## config.mk

```make
export PLATFORM = asap7
export DESIGN_NAME = mem_access_unit_flat
export DESIGN_NICKNAME = d
export VERILOG_FILES = /design/src/rtl/mem_access_unit_if.sv /design/src/rtl/mem_access_unit.sv /design/src/flat_wrapper.sv
export SDC_FILE = /design/constraint.sdc
export NUM_CORES = 1
export LEC_CHECK = 0
export ABC_CLOCK_PERIOD_IN_PS = 1123
export BUFFER_PORTS_ARGS = -buffer_cell BUFx4_ASAP7_75t_R
export CAP_MARGIN = 20
export CORE_AREA = 1 1 16.5 16.7
export CORNER = WC
export CTS_BUF_LIST = BUFx4_ASAP7_75t_R BUFx8_ASAP7_75t_R
export CTS_CLUSTER_SIZE = 20
export DETAILED_ROUTE_END_ITERATION = 6
export DIE_AREA = 0 0 17.5 17.7
export PLACE_DENSITY = 0.75
export SYNTH_ARGS = -nofsm -noshare
export SYNTH_HDL_FRONTEND = slang
export SYNTH_SLANG_ARGS = --single-unit
```

## constraint.sdc

```tcl
# times in ps, capacitances in fF
create_clock -name clk -period 1123 [get_ports clk]
set_input_delay 56.15 -clock clk [delete_from_list [all_inputs] [get_ports clk]]
set_output_delay 56.15 -clock clk [all_outputs]
set_load 10 [all_outputs]
```

## src/rtl/mem_access_unit_if.sv

```systemverilog
// Data-memory request/response bus between the MEM-stage controller and memory.
// master: the access unit (drives the request); slave: the memory model.
interface mem_access_unit_if #(parameter int ADDR_W = 32);
  logic              mem_req;
  logic              mem_we;
  logic [ADDR_W-1:0] mem_addr;
  logic [3:0]        mem_be;
  logic [31:0]       mem_wdata;
  logic              mem_ready;
  logic [31:0]       mem_rdata;

  modport master (output mem_req, mem_we, mem_addr, mem_be, mem_wdata,
                  input  mem_ready, mem_rdata);
  modport slave  (input  mem_req, mem_we, mem_addr, mem_be, mem_wdata,
                  output mem_ready, mem_rdata);
endinterface

```

## src/rtl/mem_access_unit.sv

```systemverilog
// MEM-stage data-memory controller. Non-memory ops pass straight through to
// MEM_WB; loads/stores go out on a req/ready bus while the pipeline is stalled.
// Optional macro MEM_TIMEOUT_EN adds a REQ watchdog and a `timeout` pulse port.
module mem_access_unit #(
  parameter int ADDR_W         = 32,
  parameter int TIMEOUT_CYCLES = 255
) (
  input  logic        clk,
  input  logic        reset_n,
  mem_access_unit_if.master mem,
  input  logic        validIN,
  input  logic        MemReadIN,
  input  logic        MemWriteIN,
  input  logic [1:0]  SizeIN,
  input  logic        SignedIN,
  input  logic [31:0] ALU_IN,
  input  logic [31:0] StoreDataIN,
  input  logic [4:0]  DestinoIN,
  input  logic        MemtoRegIN,
  input  logic        RegWriteIN,
  input  logic        finIN,
  output logic        stall,
  output logic        misaligned,
  output logic [31:0] dataOUT,
  output logic [31:0] ALU_OUT,
  output logic [4:0]  DestinoOUT,
  output logic        MemtoRegOUT,
  output logic        RegWriteOUT,
`ifdef MEM_TIMEOUT_EN
  output logic        timeout,
`endif
  output logic        finOUT
);

  typedef enum logic [1:0] {IDLE, REQ, RESP} state_t;
  state_t state;

  logic [31:0]       dataReg, capAlu;
  logic [4:0]        capDest;
  logic [1:0]        capSize;
  logic              capSigned, capLoad, capMemtoReg, capRegWrite, capFin;
  logic              access, aligned;
  logic [ADDR_W-1:0] addrFull;
  logic [3:0]        beNext;
  logic [31:0]       wdataNext;

`ifdef MEM_TIMEOUT_EN
  localparam int CLOG = $clog2(TIMEOUT_CYCLES + 1);
  localparam int CNT_W = (CLOG < 8) ? 8 : ((CLOG > 32) ? 32 : CLOG);
  logic [CNT_W-1:0] cnt;
`endif

  assign access   = validIN & (MemReadIN | MemWriteIN);
  assign addrFull = ADDR_W'(ALU_IN);

  // Size 11 is reserved and behaves as a word access.
  function automatic logic [31:0] loadExt(input logic [31:0] w, input logic [1:0] off,
                                          input logic [1:0] sz, input logic sgn);
    logic [7:0]  b;
    logic [15:0] h;
    b = w[{off, 3'b000} +: 8];
    h = off[1] ? w[31:16] : w[15:0];
    case (sz)
      2'b00:   return {{24{sgn & b[7]}}, b};
      2'b01:   return {{16{sgn & h[15]}}, h};
      default: return w;
    endcase
  endfunction

  // Alignment check plus byte-enable / lane-shifted store data for the access
  always_comb begin
    aligned   = 1'b1;
    beNext    = 4'b1111;
    wdataNext = StoreDataIN;
    case (SizeIN)
      2'b00: begin
        beNext    = 4'b0001 << ALU_IN[1:0];
        wdataNext = {24'h0, StoreDataIN[7:0]} << {ALU_IN[1:0], 3'b000};
      end
      2'b01: begin
        aligned   = ~ALU_IN[0];
        beNext    = ALU_IN[1] ? 4'b1100 : 4'b0011;
        wdataNext = ALU_IN[1] ? {StoreDataIN[15:0], 16'h0} : {16'h0, StoreDataIN[15:0]};
      end
      default: aligned = (ALU_IN[1:0] == 2'b00);
    endcase
  end

  // Request FSM: captures the instruction, owns the memory bus, holds load data
  always_ff @(posedge clk or negedge reset_n) begin
    if (!reset_n) begin
      state         <= IDLE;
      mem.mem_req   <= 1'b0;
      mem.mem_we    <= 1'b0;
      mem.mem_addr  <= '0;
      mem.mem_be    <= '0;
      mem.mem_wdata <= '0;
      dataReg       <= '0;
      capAlu        <= '0;
      capDest       <= '0;
      capSize       <= '0;
      capSigned     <= 1'b0;
      capLoad       <= 1'b0;
      capMemtoReg   <= 1'b0;
      capRegWrite   <= 1'b0;
      capFin        <= 1'b0;
`ifdef MEM_TIMEOUT_EN
      cnt           <= '0;
      timeout       <= 1'b0;
`endif
    end else begin
`ifdef MEM_TIMEOUT_EN
      timeout <= 1'b0;
`endif
      case (state)
        IDLE: if (access && aligned) begin
          mem.mem_req   <= 1'b1;
          mem.mem_we    <= MemWriteIN;
          mem.mem_addr  <= {addrFull[ADDR_W-1:2], 2'b00};
          mem.mem_be    <= beNext;
          mem.mem_wdata <= wdataNext;
          dataReg       <= '0;
          capAlu        <= ALU_IN;
          capDest       <= DestinoIN;
          capSize       <= SizeIN;
          capSigned     <= SignedIN;
          capLoad       <= MemReadIN & ~MemWriteIN;
          capMemtoReg   <= MemtoRegIN;
          capRegWrite   <= RegWriteIN;
          capFin        <= finIN;
`ifdef MEM_TIMEOUT_EN
          cnt           <= '0;
`endif
          state         <= REQ;
        end
        REQ: if (mem.mem_ready) begin
          mem.mem_req <= 1'b0;
          dataReg     <= capLoad ? loadExt(mem.mem_rdata, capAlu[1:0], capSize, capSigned) : 32'h0;
          state       <= RESP;
        end
`ifdef MEM_TIMEOUT_EN
        // cnt counts completed waiting cycles; this cycle makes it TIMEOUT_CYCLES
        else if (cnt == CNT_W'(TIMEOUT_CYCLES - 1)) begin
          mem.mem_req <= 1'b0;
          capRegWrite <= 1'b0;
          dataReg     <= '0;
          timeout     <= 1'b1;
          state       <= RESP;
        end else begin
          cnt <= cnt + 1'b1;
        end
`endif
        RESP:    state <= IDLE;
        default: state <= IDLE;
      endcase
    end
  end

  // MEM_WB-facing outputs: passthrough in IDLE, bubble in REQ, captured op in RESP
  always_comb begin
    dataOUT     = '0;
    ALU_OUT     = ALU_IN;
    DestinoOUT  = DestinoIN;
    MemtoRegOUT = 1'b0;
    RegWriteOUT = 1'b0;
    finOUT      = 1'b0;
    stall       = 1'b0;
    misaligned  = 1'b0;
    if (!reset_n) begin
      ALU_OUT    = '0;
      DestinoOUT = '0;
    end else begin
      case (state)
        IDLE: if (validIN) begin
          if (!access) begin
            MemtoRegOUT = MemtoRegIN;
            RegWriteOUT = RegWriteIN;
            finOUT      = finIN;
          end else if (!aligned) begin
            misaligned = 1'b1;
            finOUT     = finIN;
          end else begin
            stall = 1'b1;
          end
        end
        REQ: begin
          stall      = 1'b1;
          ALU_OUT    = capAlu;
          DestinoOUT = capDest;
        end
        RESP: begin
          dataOUT     = dataReg;
          ALU_OUT     = capAlu;
          DestinoOUT  = capDest;
          MemtoRegOUT = capMemtoReg;
          RegWriteOUT = capRegWrite;
          finOUT      = capFin;
        end
        default: ;
      endcase
    end
  end

endmodule

```

## src/flat_wrapper.sv

```systemverilog
// flat-port wrapper written by rule: the top's interface ports become plain ports
module mem_access_unit_flat 
#(
  parameter int ADDR_W         = 32,
  parameter int TIMEOUT_CYCLES = 255
)
  (clk, reset_n, validIN, MemReadIN, MemWriteIN, SizeIN, SignedIN, ALU_IN, StoreDataIN, DestinoIN, MemtoRegIN, RegWriteIN, finIN, stall, misaligned, dataOUT, ALU_OUT, DestinoOUT, MemtoRegOUT, RegWriteOUT, finOUT, mem_mem_req, mem_mem_we, mem_mem_addr, mem_mem_be, mem_mem_wdata, mem_mem_ready, mem_mem_rdata);
  mem_access_unit_if #(.ADDR_W(ADDR_W)) mem_i ();
  input  logic clk;
  input  logic reset_n;
  input  logic validIN;
  input  logic MemReadIN;
  input  logic MemWriteIN;
  input  logic [1:0] SizeIN;
  input  logic SignedIN;
  input  logic [31:0] ALU_IN;
  input  logic [31:0] StoreDataIN;
  input  logic [4:0] DestinoIN;
  input  logic MemtoRegIN;
  input  logic RegWriteIN;
  input  logic finIN;
  output logic stall;
  output logic misaligned;
  output logic [31:0] dataOUT;
  output logic [31:0] ALU_OUT;
  output logic [4:0] DestinoOUT;
  output logic MemtoRegOUT;
  output logic RegWriteOUT;
  output logic finOUT;
  output wire logic [$bits(mem_i.mem_req)-1:0] mem_mem_req;
  output wire logic [$bits(mem_i.mem_we)-1:0] mem_mem_we;
  output wire logic [$bits(mem_i.mem_addr)-1:0] mem_mem_addr;
  output wire logic [$bits(mem_i.mem_be)-1:0] mem_mem_be;
  output wire logic [$bits(mem_i.mem_wdata)-1:0] mem_mem_wdata;
  input wire logic [$bits(mem_i.mem_ready)-1:0] mem_mem_ready;
  input wire logic [$bits(mem_i.mem_rdata)-1:0] mem_mem_rdata;
  assign mem_mem_req = mem_i.mem_req;
  assign mem_mem_we = mem_i.mem_we;
  assign mem_mem_addr = mem_i.mem_addr;
  assign mem_mem_be = mem_i.mem_be;
  assign mem_mem_wdata = mem_i.mem_wdata;
  assign mem_i.mem_ready = mem_mem_ready;
  assign mem_i.mem_rdata = mem_mem_rdata;
  mem_access_unit #(.ADDR_W(ADDR_W), .TIMEOUT_CYCLES(TIMEOUT_CYCLES)) u_core (.clk(clk), .reset_n(reset_n), .mem(mem_i), .validIN(validIN), .MemReadIN(MemReadIN), .MemWriteIN(MemWriteIN), .SizeIN(SizeIN), .SignedIN(SignedIN), .ALU_IN(ALU_IN), .StoreDataIN(StoreDataIN), .DestinoIN(DestinoIN), .MemtoRegIN(MemtoRegIN), .RegWriteIN(RegWriteIN), .finIN(finIN), .stall(stall), .misaligned(misaligned), .dataOUT(dataOUT), .ALU_OUT(ALU_OUT), .DestinoOUT(DestinoOUT), .MemtoRegOUT(MemtoRegOUT), .RegWriteOUT(RegWriteOUT), .finOUT(finOUT));
endmodule
```

## asap7_excerpts/config.mk

```make
# Some lines of asap7/config.mk
# A value set with ?= is a default, which the design's own settings replace.
export DONT_USE_CELLS          = *x1p*_ASAP7* *xp*_ASAP7*
export DONT_USE_CELLS          += SDF* ICG*
export MIN_ROUTING_LAYER       ?= M2
export MIN_CLK_ROUTING_LAYER   ?= M4
export MAX_ROUTING_LAYER       ?= M7
```

## asap7_excerpts/tech.lef

```lef
# Some lines of asap7/lef/asap7_tech_1x_201209.lef
LAYER M2
  TYPE ROUTING ;
  DIRECTION HORIZONTAL ;
  WIDTH 0.018 ;
  PITCH 0.045 0.036 ;
END M2
LAYER M3
  TYPE ROUTING ;
  DIRECTION VERTICAL ;
  PITCH 0.036 ;
  WIDTH 0.018 ;
END M3
LAYER M4
  TYPE ROUTING ;
  DIRECTION HORIZONTAL ;
  PITCH 0.048 ;
  WIDTH 0.024 ;
END M4
LAYER M5
  TYPE ROUTING ;
  DIRECTION VERTICAL ;
  PITCH 0.048 ;
  WIDTH 0.024 ;
END M5
LAYER M6
  TYPE ROUTING ;
  DIRECTION HORIZONTAL ;
  PITCH 0.064 ;
  WIDTH 0.032 ;
END M6
LAYER M7
  TYPE ROUTING ;
  DIRECTION VERTICAL ;
  PITCH 0.064 ;
  WIDTH 0.032 ;
  TYPE ROUTING ;
  DIRECTION VERTICAL ;
END M7
# Some lines of asap7/lef/asap7sc7p5t_28_R_1x_220121a.lef
SITE asap7sc7p5t
  CLASS CORE ;
  SIZE 0.054 BY 0.270 ;
END asap7sc7p5t
```

## asap7_excerpts/setRC.tcl

```tcl
# Some lines of asap7/setRC.tcl
# Resistance in kohm and capacitance in fF, per um of wire. Final timing uses extracted values instead.
set_layer_rc -layer M2 -resistance 4.62311E-02 -capacitance 1.84542E-01
set_layer_rc -layer M3 -resistance 3.63251E-02 -capacitance 1.53955E-01
set_layer_rc -layer M4 -resistance 2.03083E-02 -capacitance 1.89434E-01
set_layer_rc -layer M5 -resistance 1.93005E-02 -capacitance 1.71593E-01
set_layer_rc -layer M6 -resistance 1.18619E-02 -capacitance 1.76146E-01
set_layer_rc -layer M7 -resistance 1.25311E-02 -capacitance 1.47030E-01
set_wire_rc -signal -resistance 3.23151E-02 -capacitance 1.73323E-01
set_wire_rc -clock -resistance 5.13971E-02 -capacitance 1.44549E-01
```

## asap7_excerpts/cells.lib

```liberty
/* An excerpt, not the whole library; the values are those that the flow read. It holds, for a
   selection of cell families, the type with the most total area after synthesis of the first run.
   It also covers part of the worst setup path after layout of the first run. Some of that path's
   arcs have their delay table, with only the index points near the path's slews and loads. Of an
   arc's conditions, only those that set its delay on the path are kept. Units and nominal
   conditions, the same in each file, are given once. Everything else is left out. */
/* asap7/lib/NLDM/asap7sc7p5t_AO_RVT_SS_nldm_211120.lib.gz */
library (asap7sc7p5t_AO_RVT_SS_nldm_211120) {
  delay_model : table_lookup;
  capacitive_load_unit (1,ff);
  leakage_power_unit : "1pW";
  time_unit : "1ps";
  voltage_unit : "1V";
  nom_temperature : 100;
  nom_voltage : 0.63;
  operating_conditions (PVT_0P63V_100C) {
    process : 1;
    temperature : 100;
    voltage : 0.63;
  }
  cell (AO21x1_ASAP7_75t_R) {
    area : 0.08748;
    leakage_power () {
      value : 1595.57;
    }
    pin (Y) {
      direction : output;
      function : "(A1 * A2) + (B)";
      max_capacitance : 46.08;
    }
    pin (A1) {
      direction : input;
      capacitance : 0.514506;
    }
    pin (A2) {
      direction : input;
      capacitance : 0.528252;
    }
    pin (B) {
      direction : input;
      capacitance : 0.529141;
    }
  }
}
/* asap7/lib/NLDM/asap7sc7p5t_INVBUF_RVT_SS_nldm_220122.lib.gz */
library (asap7sc7p5t_INVBUF_RVT_SS_nldm_211120) {
  lu_table_template (delay_template_7x7_x1) {
    variable_1 : input_net_transition;
    variable_2 : total_output_net_capacitance;
  }
  cell (BUFx2_ASAP7_75t_R) {
    area : 0.0729;
    leakage_power () {
      value : 1885.9;
    }
    pin (Y) {
      direction : output;
      function : "A";
      max_capacitance : 92.16;
    }
    pin (A) {
      direction : input;
      capacitance : 0.5065;
    }
  }
  cell (BUFx4_ASAP7_75t_R) {
    area : 0.10206;
    pin (Y) {
      direction : output;
      function : "A";
      max_capacitance : 184.32;
      timing () {
        related_pin : "A";
        timing_sense : positive_unate;
        timing_type : combinational;
        cell_fall (delay_template_7x7_x1) {
          index_1 ("20, 40, 80");
          index_2 ("5.76, 11.52, 23.04");
          values ( \
            "50.4083, 59.4001, 74.8202", \
            "57.8161, 66.8055, 82.2616", \
            "71.813, 80.8017, 96.1431" \
          );
        }
      }
    }
    pin (A) {
      direction : input;
      capacitance : 0.511385;
    }
  }
  cell (BUFx5_ASAP7_75t_R) {
    area : 0.11664;
    pin (Y) {
      direction : output;
      function : "A";
      max_capacitance : 184.32;
      timing () {
        related_pin : "A";
        timing_sense : positive_unate;
        timing_type : combinational;
        cell_rise (delay_template_7x7_x1) {
          index_1 ("40, 80");
          index_2 ("46.08, 92.16");
          values ( \
            "99.6593, 159.125", \
            "112.096, 171.504" \
          );
        }
      }
    }
    pin (A) {
      direction : input;
      capacitance : 0.587514;
    }
  }
  cell (INVx1_ASAP7_75t_R) {
    area : 0.04374;
    leakage_power () {
      value : 707.158;
    }
    pin (Y) {
      direction : output;
      function : "!A";
      max_capacitance : 46.08;
    }
    pin (A) {
      direction : input;
      capacitance : 0.578766;
    }
  }
}
/* asap7/lib/NLDM/asap7sc7p5t_OA_RVT_SS_nldm_211120.lib.gz */
library (asap7sc7p5t_OA_RVT_SS_nldm_211120) {
  lu_table_template (delay_template_7x7_x1) {
    variable_1 : input_net_transition;
    variable_2 : total_output_net_capacitance;
  }
  cell (OA211x2_ASAP7_75t_R) {
    area : 0.11664;
    leakage_power () {
      value : 2244.72;
    }
    pin (Y) {
      direction : output;
      function : "(A1 * B * C) + (A2 * B * C)";
      max_capacitance : 92.16;
      timing () {
        related_pin : "B";
        timing_sense : positive_unate;
        timing_type : combinational;
        when : "(A1 * A2 * C)";
        cell_fall (delay_template_7x7_x1) {
          index_1 ("40, 80, 160");
          index_2 ("1.44, 2.88, 5.76");
          values ( \
            "64.5959, 70.8144, 80.6286", \
            "79.7972, 85.8514, 95.6142", \
            "105.545, 112.206, 122.343" \
          );
        }
      }
    }
    pin (A1) {
      direction : input;
      capacitance : 0.452518;
    }
    pin (A2) {
      direction : input;
      capacitance : 0.481403;
    }
    pin (B) {
      direction : input;
      capacitance : 0.364942;
    }
    pin (C) {
      direction : input;
      capacitance : 0.375156;
    }
  }
}
/* asap7/lib/NLDM/asap7sc7p5t_SEQ_RVT_SS_nldm_220123.lib */
library (asap7sc7p5t_SEQ_RVT_SS_nldm_220123) {
  lu_table_template (delay_template_7x7) {
    variable_1 : input_net_transition;
    variable_2 : total_output_net_capacitance;
  }
  cell (DFFASRHQNx1_ASAP7_75t_R) {
    area : 0.37908;
    leakage_power () {
      value : 4004.39;
    }
    pin (QN) {
      direction : output;
      function : "IQN";
      max_capacitance : 46.08;
      timing () {
        related_pin : "CLK";
        timing_sense : non_unate;
        timing_type : rising_edge;
        cell_fall (delay_template_7x7) {
          index_1 ("20, 40");
          index_2 ("2.88, 5.76");
          values ( \
            "109.433, 129.978", \
            "116.347, 136.878" \
          );
        }
      }
    }
    pin (CLK) {
      direction : input;
      capacitance : 0.433982;
    }
    pin (D) {
      direction : input;
      capacitance : 0.527811;
    }
    pin (RESETN) {
      direction : input;
      capacitance : 0.704025;
    }
    pin (SETN) {
      direction : input;
      capacitance : 1.02641;
    }
    ff (IQN,IQNN) {
      clear : "!SETN";
      clocked_on : "CLK";
      next_state : "!D";
      preset : "!RESETN";
    }
  }
}
/* asap7/lib/NLDM/asap7sc7p5t_SIMPLE_RVT_SS_nldm_211120.lib.gz */
library (asap7sc7p5t_SIMPLE_RVT_SS_nldm_211120) {
  lu_table_template (delay_template_7x7_x1) {
    variable_1 : input_net_transition;
    variable_2 : total_output_net_capacitance;
  }
  cell (NAND2x1_ASAP7_75t_R) {
    area : 0.08748;
    pin (Y) {
      direction : output;
      function : "(!A) + (!B)";
      max_capacitance : 46.08;
      timing () {
        related_pin : "B";
        timing_sense : negative_unate;
        timing_type : combinational;
        cell_fall (delay_template_7x7_x1) {
          index_1 ("160, 320");
          index_2 ("0.72, 1.44");
          values ( \
            "28.3729, 38.0318", \
            "34.65, 47.8183" \
          );
        }
      }
    }
    pin (A) {
      direction : input;
      capacitance : 0.924899;
    }
    pin (B) {
      direction : input;
      capacitance : 0.924444;
    }
  }
  cell (XOR2x2_ASAP7_75t_R) {
    area : 0.16038;
    pin (Y) {
      direction : output;
      function : "(A * !B) + (!A * B)";
      max_capacitance : 92.16;
      timing () {
        related_pin : "A";
        timing_sense : negative_unate;
        timing_type : combinational;
        when : "B";
        cell_rise (delay_template_7x7_x1) {
          index_1 ("80, 160");
          index_2 ("2.88, 5.76");
          values ( \
            "73.5733, 83.9488", \
            "86.0556, 96.3892" \
          );
        }
      }
    }
    pin (A) {
      direction : input;
      capacitance : 0.847255;
    }
    pin (B) {
      direction : input;
      capacitance : 0.901156;
    }
  }
}
```

======== Yosys cells after proc, flatten, opt, wreduce, memory -nomap -nowiden ========
Index checks and enable logic that the tools add are counted.
cells by class
  eq/ne operators ......................... 6
  shifts and indexed selects .............. 3
  reduce and logical (&&, ||, !) cells .... 10
  bitwise logic cells ..................... 7
  mux-type cells .......................... 46
operators with widths
  kind                                                   count
  two-way mux 32 bit                                     8
  case mux 32 bit (2 select lines)                       3
  indexed part select 32 x 6 -> 8 bit                    1
  << shifter 8 x 5 -> 32 bit                             1
  two-way mux 1 bit                                      21
  two-way mux 16 bit                                     1
  case mux 1 bit (2 select lines)                        6
  two-way mux 5 bit                                      2
  zero test 2 bit                                        4
  case mux 4 bit (2 select lines)                        1
  == test 2 x 1 -> 1 bit, second input constant          3
  AND 1 bit                                              4
  two-way mux 2 bit                                      2
  two-way mux 4 bit                                      1
  case mux 2 bit (2 select lines)                        1
  AND reduction 2 bit                                    2
  << shifter 1 x 2 -> 4 bit, first input constant        1
  AND reduction 3 bit                                    1
  == test 2 bit, second input constant                   1
  inequality test 2 x 1 -> 1 bit, second input constant  1
  inequality test 2 bit, second input constant           1
  NOT 1 bit                                              2
  nonzero test 2 bit                                     1
  OR reduction 2 bit                                     1
  other kinds (2)                                        2
word-level totals
  bits in registers ....................... 146
  logic and storage cells ................. 87

======== Depth between registers and ports, before layout ========
Gate-level depths: netlist of the first run.
  depth in word-level cells ............... 7
  depth in mapped cells ................... 9

======== Worst setup path after synthesis of the first run ========
OpenSTA, ideal clock, no wires.
  kind .................................... register to output
  from .................................... register u_core.state[1]
  to ...................................... output port ALU_OUT[10]
  data required time ...................... 1,066.8 ps
  buffers on the path ..................... 3
  path slack .............................. 651.2 ps
  stages on the path, launching flop included .. 7
  arrival time ............................ 415.7 ps
  cell sequence ........................... DFFASRHQNx1 > XOR2x2 > BUFx2 > BUFx2 > NAND2x1 > OA211x2 > BUFx2
between the ends
  word-level cells in the longest chain between the ends .. 4
  elaborated cells between the ends (all ways) .. 5
RTL lines
  element                                                         line                    source
  start, declared                                                 mem_access_unit.sv:36   state_t state;
  start signal, assigned                                          mem_access_unit.sv:92   state <= IDLE;
  start signal, assigned                                          mem_access_unit.sv:134  state <= REQ;
  start signal, assigned                                          mem_access_unit.sv:139  state <= RESP;
  == test 2 x 1 -> 1 bit / == test 2 bit (equally long branches)  mem_access_unit.sv:173  case (state)
  OR reduction 2 bit (no line) *                                  --
  two-way mux 32 bit *                                            mem_access_unit.sv:173
  two-way mux 32 bit *                                            mem_access_unit.sv:169  if (!reset_n) begin
  end, declared                                                   flat_wrapper.sv:25      output logic [31:0] ALU_OUT;
Every way passes the cells marked *; elsewhere a longest branch is shown, timed or not.

======== Worst setup path in the final report of the first run ========
  from .................................... register u_core.state[1]
  to ...................................... output port ALU_OUT[2]
The elaborated chain is that of the path after synthesis.

======== The excerpt's cells in the synthesized netlist of the first run ========
cells by type
  cell                           count  area of all instances (um^2)
  DFFASRHQNx1                    116    43.973
  BUFx2                          135    9.842
  AO21x1                         65     5.686
  OA211x2                        47     5.482
  INVx1                          115    5.030
  NAND2x1                        41     3.587
  XOR2x2                         1      0.160
  types not in the excerpt (25)  304    31.886
  all cells                      824    105.647

======== Slew, load and delay along the final worst setup path of the first run ========
With extracted wires. A load is pins plus wire; the timer also models wire resistance, so a delay can differ from the table's value at that load.
launch
  kind .................................... register to output
  clock arrival at the launching flip-flop .. 112.7 ps
arcs
  cell         timing arc  transitions   input wire delay (ps)  slew at the input (ps)  output load (fF)  arc delay (ps)  output arrival (ps)
  DFFASRHQNx1  CLK -> QN   rise -> fall  0.0                    23.7                    4.84              124.4           237.1
  XOR2x2       A -> Y      fall -> rise  0.5                    82.6                    4.11              78.2            315.8
  BUFx5        A -> Y      rise -> rise  0.3                    40.2                    58.88             100.3           416.3
  NAND2x1      B -> Y      rise -> fall  34.8                   220.1                   0.64              29.5            480.5
  OA211x2      B -> Y      fall -> fall  0.1                    43.9                    0.60              62.4            543.0
  BUFx4        A -> Y      fall -> fall  0.0                    29.2                    10.29             60.3            603.3
at the end point
  arrival time ............................ 604.5 ps
  data required time ...................... 1,066.9 ps
  path slack .............................. 462.4 ps

==> results of run 1 <==
worst register-to-register path: stages (launching register included):
cell	delay (ps)
DFFASRHQNx1	118
AND4x1	108
AND2x2	141
NOR2x1	150
AO32x1	85
registers in the layout, indices dropped and copies added, names as in the netlist:
signal,cells
u_core.capDest,5
u_core.capSigned,1
u_core.state,2
u_core.mem.mem_wdata,32
u_core.capRegWrite,1
u_core.capAlu,32
u_core.mem.mem_req,1
u_core.dataReg,32
u_core.capSize,2
u_core.capFin,1
u_core.mem.mem_we,1
u_core.capLoad,1
u_core.capMemtoReg,1
u_core.mem.mem_be,4
where the power goes:
| group | total, uW | internal (uW) | switching (uW) | leakage (uW) |
|---|---|---|---|---|
| sequential | 137 | 119 | 17.2 | 0.261 |
| combinational | 254 | 96.0 | 157 | 1.21 |
| clock | 90.8 | 47.7 | 43.0 | 0.0795 |
| total | 482 | 263 | 218 | 1.55 |
cells in the mapped netlist, types with 2 or more instances:
cell	instances
AO21x1	65
OR3x1	20
BUFx2	135
OAI21x1	16
AO221x1	23
AO222x2	8
AND4x1	3
OA211x2	47
OA21x2	29
AND2x2	45
BUFx6f	2
AND3x1	51
AOI21x1	8
NAND2x1	41
OR2x2	9
OAI22x1	9
AO22x1	8
AO32x1	27
NOR2x1	24
INVx1	115
DFFASRHQNx1	116
BUFx3	13
worst max-delay path by stage:
stage	startpoint	to	slack [ps]	cells after the start
finish	u_core.state[1]$_DFFE_PN0P_	ALU_OUT[2]	462	5
global route	u_core.state[1]$_DFFE_PN0P_	ALU_OUT[2]	437	5
CTS	u_core.state[1]$_DFFE_PN0P_	ALU_OUT[2]	474	5
detailed placement	MemWriteIN	u_core.dataReg[20]$_DFFE_PN0P_	525	6
global placement	MemWriteIN	u_core.dataReg[24]$_DFFE_PN0P_	531	6
floorplan	u_core.state[1]$_DFFE_PN0P_	ALU_OUT[10]	651	6
layout make-up:
cell class                      count  area share [%]
Tie cell                          118            3.72
Clock buffer                       19            2.29
Sequential cell                   116            31.7
Inverter                          116            3.68
Multi-Input combinational cell    439            32.4
Timing Repair Buffer              326            22.6
Tap cell                          114            2.40
Clock inverter                     13            1.18
placed cells by master, fill, tap and decap left out, types with 9 or more instances in the layout:
| cell type | synthesis | routed |
|---|---|---|
| NAND2x1 | 41 | 41 |
| AND2x2 | 45 | 45 |
| OAI22x1 | 9 | 9 |
| OAI21x1 | 16 | 16 |
| OA211x2 | 47 | 47 |
| BUFx8 | 0 | 17 |
| NOR2x1 | 24 | 24 |
| INVx1 | 115 | 115 |
| AND3x1 | 51 | 51 |
| OA21x2 | 29 | 29 |
| OR3x1 | 20 | 20 |
| AO221x1 | 23 | 23 |
| AO32x1 | 27 | 27 |
| AO21x1 | 65 | 65 |
| DFFASRHQNx1 | 116 | 116 |
| BUFx4 | 0 | 255 |
| BUFx2 | 135 | 71 |
| OR2x2 | 9 | 9 |
| TIEHIx1 | 1 | 116 |
cells by family (layout without fill, tap and decap cells):
logic type      after synthesis  in the layout
compound gates              244            244
xor+xnor                      1              1
buf+inv                     267            474
flops                       116            116
other cells                   2            118
simple gates                194            194
per-layer routing:
metal	vias up	track usage (%)	routed length, microns
M7	-	0	0
M6	0	0	0
M5	0	4.10	146
M4	159	4.81	381
M3	703	19.7	1280
M2	4707	24.0	956
M1	3230	-	-
metrics by stage:
stage          total power (uW)  cell area [sq um]  cells  hold slack [ps]
6_report                    482                139   1261             9.04
2_1_floorplan               344                111    940             27.9
3_5_place_dp                389                129   1168             84.5
4_1_cts                     482                138   1256            0.179
3_3_place_gp                388                129   1168             83.8
5_1_grt                     496                139   1261             1.29
==> run_results.csv, run 1 <==
group,metric,value,unit
floorplan,die_area,310,sq um
critical_path,path_cells,"XOR2x2 > BUFx5 > NAND2x1 > OA211x2 > BUFx4",
global_route,grt_max_degree,93,
floorplan,std_cell_rows,57,
synth,ys_seq_elements,116,
timing,fin_worst_skew,6.31,ps
finish,regArea,44.0,sq um
min_path,hold_path_startpoint,"SizeIN[0]",
min_path,whs_path_depth,3,
routing,vias,8799,
timing,setup_viol,0,
routing,drt_iter0_markers,268,
routing,drt_pass1_iterations,4,
global_route,grt_util_all_layers,10.6,%
synth,synthDistinctLibCells,32,
floorplan,io_pins,257,
global_route,grt_pass1_wl,4.24,mm
synth,synthSimpleGateAreaFrac,16.1,%
flow_run,max-cap-violations,0,
routing,drtAntennaViolNets,0,
synth,synth.top_cell.area_share,41.6,%
critical_path,startpoint_type,"flop",
finish,fillers,1260,
routing,wl_per_cell,2.19,microns
clocking,clock-sinks,116,
critical_path,rrSetupSlack,511,ps
timing,worst_slack,462,ps
global_route,overflow,0,
timing,hold_viol,0,
timing,max_freq,1510,MHz
synth,synth_xor_area_share,0.152,%
synth,seq_area_frac_synth,41.6,%
finish,multi_input_area,45.0,sq um
finish,fin_util,58.3,%
timing,rsz0062_at_grt,"no",
critical_path,cp-end-kind,"output port",
routing,vias_per_cell,6.98,
clocking,cts_buffers,17,
clocking,ctsResizeCount,0,
synth,syn_area,106,sq um
clocking,cts_hold_buf,56,
synth,yosysWarningCount,1,
synth,synth_comb_area_leader,"compound AO/OA/AOI/OAI gates",
clocking,clockBufferDepth,2,
pwr,p_leak,1.55,uW
synth,ys_async_sr_fraction,100,%
critical_path,r2r-end,"u_core.dataReg[20]$_DFFE_PN0P_",
floorplan,die_x,17.5,microns
finish,synthToLayoutAreaGrowth,31.2,%
critical_path,worstReg2RegStart,"u_core.state[1]$_DFFE_PN0P_",
run_status,status,"complete, no violations",
min_path,hp-class,"input pin to flop",
synth,syn_area_per_cell,0.128,sq um
synth,netlist_instances,824,
timing,finalCriticalPeriod,661,ps
placement,post-place-ws,525,ps
critical_path,cp_slowest_stage_delay,124,ps
critical_path,cpLargestDelayFamily,"buffers and inverters",
timing,post-route-period-util,58.8,%
timing,worstMarginPinSlew,311,ps
pwr,p_per_area,3480,mW/mm^2
clocking,clockRootBuffer,"BUFx4",
global_route,grt_pass1_vias,8024,
clocking,path_clk_slew,24,ps
critical_path,critPathBufInv,2,
clocking,htreeDepth,4,
synth,synthAdderAreaFrac,0,%
timing,maxSlewHeadroom,2.70,%
finish,fin_nets,1247,
finish,drive_above_1_share,43.6,%
floorplan,die-height,17.7,microns
timing,fin_setup_tns,0,ps
placement,hpwl,1.99,mm
synth,synth_ff_type,"DFFASRHQNx1",
timing,slew_violations,0,
critical_path,cp_data_arrival_time,604,ps
floorplan,initial_core_util,44.4,%
routing,route.detailed.drc,0,
synth,synth_top_cell_by_area,"DFFASRHQNx1",
critical_path,cp.required,1067,ps
pwr,max-vdd-ir-drop,0.00111,V
critical_path,criticalPathCategory,"flop to output port",
floorplan,core,238,sq um
synth,synth_compound_area_share,26.3,%
synth,synth_area_leaders,"DFFASRHQNx1 (42%), BUFx2 (9.3%), AO21x1 (5.4%)",
clocking,cts_setup_buffers,0,
clocking,insertion_delay,113,ps
clocking,cts_tree,"built",
critical_path,reg2reg_depth,4,
placement,port_buffers,254,
placement,gp_congestion,0.589,
critical_path,crit_path_max_fanout,70,
finish,n_antenna_cell,0,
routing,postRouteWirelength,2.76,mm
critical_path,slowest_stage,"DFFASRHQNx1",
min_path,min_to,"u_core.capSize[0]$_DFFE_PN0P_",
No activity file was read; power rests on OpenSTA's default activity.
==> inputs of run 2 (changes only) <==
--- a/config.mk
+++ b/config.mk
@@ -5,16 +5,17 @@
 export SDC_FILE = /design/constraint.sdc
 export NUM_CORES = 1
 export LEC_CHECK = 0
-export ABC_CLOCK_PERIOD_IN_PS = 1123
+export ABC_AREA = 1
+export ABC_CLOCK_PERIOD_IN_PS = 590
 export BUFFER_PORTS_ARGS = -buffer_cell BUFx4_ASAP7_75t_R
 export CAP_MARGIN = 20
-export CORE_AREA = 1 1 16.5 16.7
+export CORE_AREA = 1 1 16.8 17
 export CORNER = WC
 export CTS_BUF_LIST = BUFx4_ASAP7_75t_R BUFx8_ASAP7_75t_R
 export CTS_CLUSTER_SIZE = 20
 export DETAILED_ROUTE_END_ITERATION = 6
-export DIE_AREA = 0 0 17.5 17.7
-export PLACE_DENSITY = 0.75
+export DIE_AREA = 0 0 17.8 18
+export PLACE_DENSITY = 0.78
 export SYNTH_ARGS = -nofsm -noshare
 export SYNTH_HDL_FRONTEND = slang
 export SYNTH_SLANG_ARGS = --single-unit
==> constraint.sdc (replaced) <==
# times in ps, capacitances in fF
create_clock -name clk -period 590 [get_ports clk]
set_input_delay 29.5 -clock clk [delete_from_list [all_inputs] [get_ports clk]]
set_output_delay 29.5 -clock clk [all_outputs]
set_load 10 [all_outputs]
==> run 2 against run 1 <==
Compared with the run above:
- utilization up 5.9 points
- sequential power up 77%
- total power up 96%
- wire length up 10%
- critical endpoint is now ALU_OUT[1]
- largest cell class unchanged
==> run_results.csv, run 2 <==
group,metric,value,unit
critical_path,r2r-end,"u_core.dataReg[4]$_DFFE_PN0P_",
synth,synth_area_leaders,"DFFASRHQNx1 (40%), OA21x2 (7.4%), OAI21x1 (7.2%)",
pwr,p_leak,1.86,uW
clocking,insertion_delay,113,ps
clocking,cts_buffers,17,
placement,placed_area,139,sq um
routing,drt_iter0_markers,228,
pwr,finalPower,946,uW
pwr,p_per_area,5960,mW/mm^2
timing,worstMarginPinSlew,230,ps
synth,synth.top_cell.area_share,39.8,%
finish,n_antenna_cell,0,
synth,seq_area_frac_synth,39.8,%
global_route,grt_pass1_vias,9165,
synth,syn_area_per_cell,0.127,sq um
floorplan,io_pins,257,
global_route,grt_pass1_wl,4.69,mm
routing,dr_wl_m3,1.57,mm
global_route,overflow,0,
routing,vias_per_cell,6.38,
critical_path,rrSetupSlack,105,ps
synth,synthTopCellsByCount,"INVx1 (144), DFFASRHQNx1 (116), NAND2x1 (84)",
floorplan,die_x,17.8,microns
routing,postRouteWirelength,3.05,mm
timing,fin_setup_tns,0,ps
min_path,whs_path_depth,4,
finish,final_common_cell,"BUFx4",
critical_path,startpoint_type,"flop",
timing,setup_viol,0,
timing,rsz0062_at_grt,"no",
critical_path,worstReg2RegStart,"u_core.capAlu[1]$_DFFE_PN0P_",
routing,route.detailed.drc,0,
timing,fin_worst_skew,6.45,ps
finish,fin_nets,1503,
finish,synthToLayoutAreaGrowth,43.7,%
synth,syn_area,110,sq um
clocking,cts_tree,"built",
clocking,htreeDepth,4,
pwr,power.switching,446,uW
timing,hold_viol,0,
finish,final_area,159,sq um
synth,netlist_instances,870,
critical_path,setup.worst_path.start,"u_core.state[1]$_DFFE_PN0P_",
synth,synthDistinctLibCells,31,
floorplan,std_cell_rows,58,
critical_path,cp.required,561,ps
min_path,hp-class,"input pin to flop",
critical_path,cp-end-kind,"output port",
routing,wl_per_cell,2.01,microns
finish,largestRegisters,"u_core.capAlu x32, u_core.dataReg x32, u_core.mem.mem_wdata x32",
clocking,clockBufferDepth,2,
critical_path,crit_end,"ALU_OUT[1]",
clocking,path_clk_slew,24,ps
pwr,pwr-share-clk,18.2,%
pwr,p_int,498,uW
routing,drtAntennaViolNets,0,
synth,yosysWarningCount,1,
clocking,clockRootBuffer,"BUFx4",
flow_run,max-cap-violations,0,
pwr,max-vdd-ir-drop,0.00207,V
placement,hpwl,2.06,mm
placement,port_buffers,254,
critical_path,criticalPathCategory,"flop to output port",
floorplan,die-height,18,microns
placement,gp_congestion,0.561,
pwr,switching_share,47.1,%
critical_path,crit_path_max_fanout,32,
timing,slew_violations,0,
clocking,clock-sinks,116,
run_status,status,"complete, no violations",
synth,ys_seq_elements,116,
synth,synth_ff_type,"DFFASRHQNx1",
timing,post-route-period-util,96.4,%
routing,drt_pass1_iterations,4,
timing,max_freq,1760,MHz
pwr,combPwrFrac,56.2,%
timing,finalCriticalPeriod,569,ps
floorplan,die_area,320,sq um
timing,maxSlewHeadroom,28.0,%
pwr,seqPwrFrac,25.7,%
routing,dr_wl_m4,372,microns
finish,layout_common_cells,"BUFx4 (254), BUFx2 (218), INVx1 (143)",
synth,synth_most_common_cell,"INVx1",
finish,drive_above_1_share,47.5,%
routing,vias,9691,
routing,wl_m2,974,microns
global_route,grt_max_degree,59,
finish,regArea,44.0,sq um
floorplan,core,247,sq um
global_route,grt_util_all_layers,11.4,%
synth,synth_top_cell_by_area,"DFFASRHQNx1",
finish,fillers,1198,
synth,ys_async_sr_fraction,100,%
critical_path,reg2reg_depth,7,
floorplan,initial_core_util,44.7,%
finish,multi_input_area,52.2,sq um
critical_path,cp_data_arrival_time,539,ps
==> run 2: changes by cell type after synthesis, sizes merged, moves of 13 or more <==
| cell | delta |
|---|---|
| BUF | -57 |
| AOI21 | +34 |
| NAND2 | +46 |
| AO32 | -25 |
| AO221 | -23 |
| AND2 | +13 |
| INV | +32 |
| OAI21 | +52 |
| OR3 | -19 |
| OA211 | -42 |
| OA21 | +51 |
==> run 2: worst min path at each step <==
stage                                  from                              to  slack (ps)
final                             ALU_IN[1]    u_core.capAlu[1]$_DFFE_PN0P_           8
after global routing      mem_mem_rdata[12]  u_core.dataReg[12]$_DFFE_PN0P_           2
after CTS                        ALU_IN[29]   u_core.capAlu[29]$_DFFE_PN0P_       0.007
after detailed placement            reset_n    u_core.capAlu[6]$_DFFE_PN0P_          46
after global placement              reset_n    u_core.capAlu[9]$_DFFE_PN0P_          47
after floorplan                     reset_n    u_core.capAlu[0]$_DFFE_PN0P_           1
==> run 2: repair_timing <==
| item | CTS | global route |
|---|---|---|
| pin swaps | 0 | 0 |
| hold buffers | 185 | 22 |
| setup buffers | 0 | 1 |
| endpoints found under the hold margin | 138 | 22 |
| resized for setup | 3 | 5 |
| setup endpoints to repair | 37 | 38 |
==> run 2: layer usage <==
layer	GRT usage, %	share of wire (%)
M2	23.2	32
M3	24.1	51
M4	4.58	12
M5	3.74	4.6
M6	0	0
M7	0	0
==> run 2: through the flow <==
step	utilization (%)	setup WS (ps)	instances	hold WS (ps)
2_1_floorplan	-	175	986	1.25
3_3_place_gp	56.2	96.2	1279	46.7
3_5_place_dp	56.2	94.2	1279	46.4
4_1_cts	63.5	7.44	1496	0.00681
5_1_grt	64.2	3.89	1519	2.48
6_report	64.2	21.4	1519	8.10
==> run 2: logic make-up after synthesis <==
family / after synthesis / synth area share (%)
DFF: 116 / 39.8
AOI/OAI and AO/OA: 291 / 29.4
buffers and inverters: 242 / 12.9
other: 2 / 0.0792
and+or+nand+nor: 219 / 17.9
==> run 2: power groups by stage <==
stage	clock network [uW]	logic, uW	registers, uW
floorplan	0	405	242
global placement	0	501	245
detailed placement	0	503	246
finish	172	531	243
CTS	173	527	243
global route	180	548	245
==> run 2: cell type report <==
class | instances | area share (%)
inverter | 148 | 4.16
clock inverter | 14 | 0.938
tap | 116 | 2.13
multi-input combinational | 510 | 32.9
tie | 118 | 3.25
sequential | 116 | 27.7
clock buffer | 18 | 1.94
timing repair buffer | 479 | 26.9
==> run 2: critical path: stages (launching register included) <==
cell and delay [ps]:
DFFASRHQNx1 119, OR2x4 65, NAND2x2 20, INVx1 15
BUFx5 52, OA21x2 51, OA21x2 27, BUFx4 56
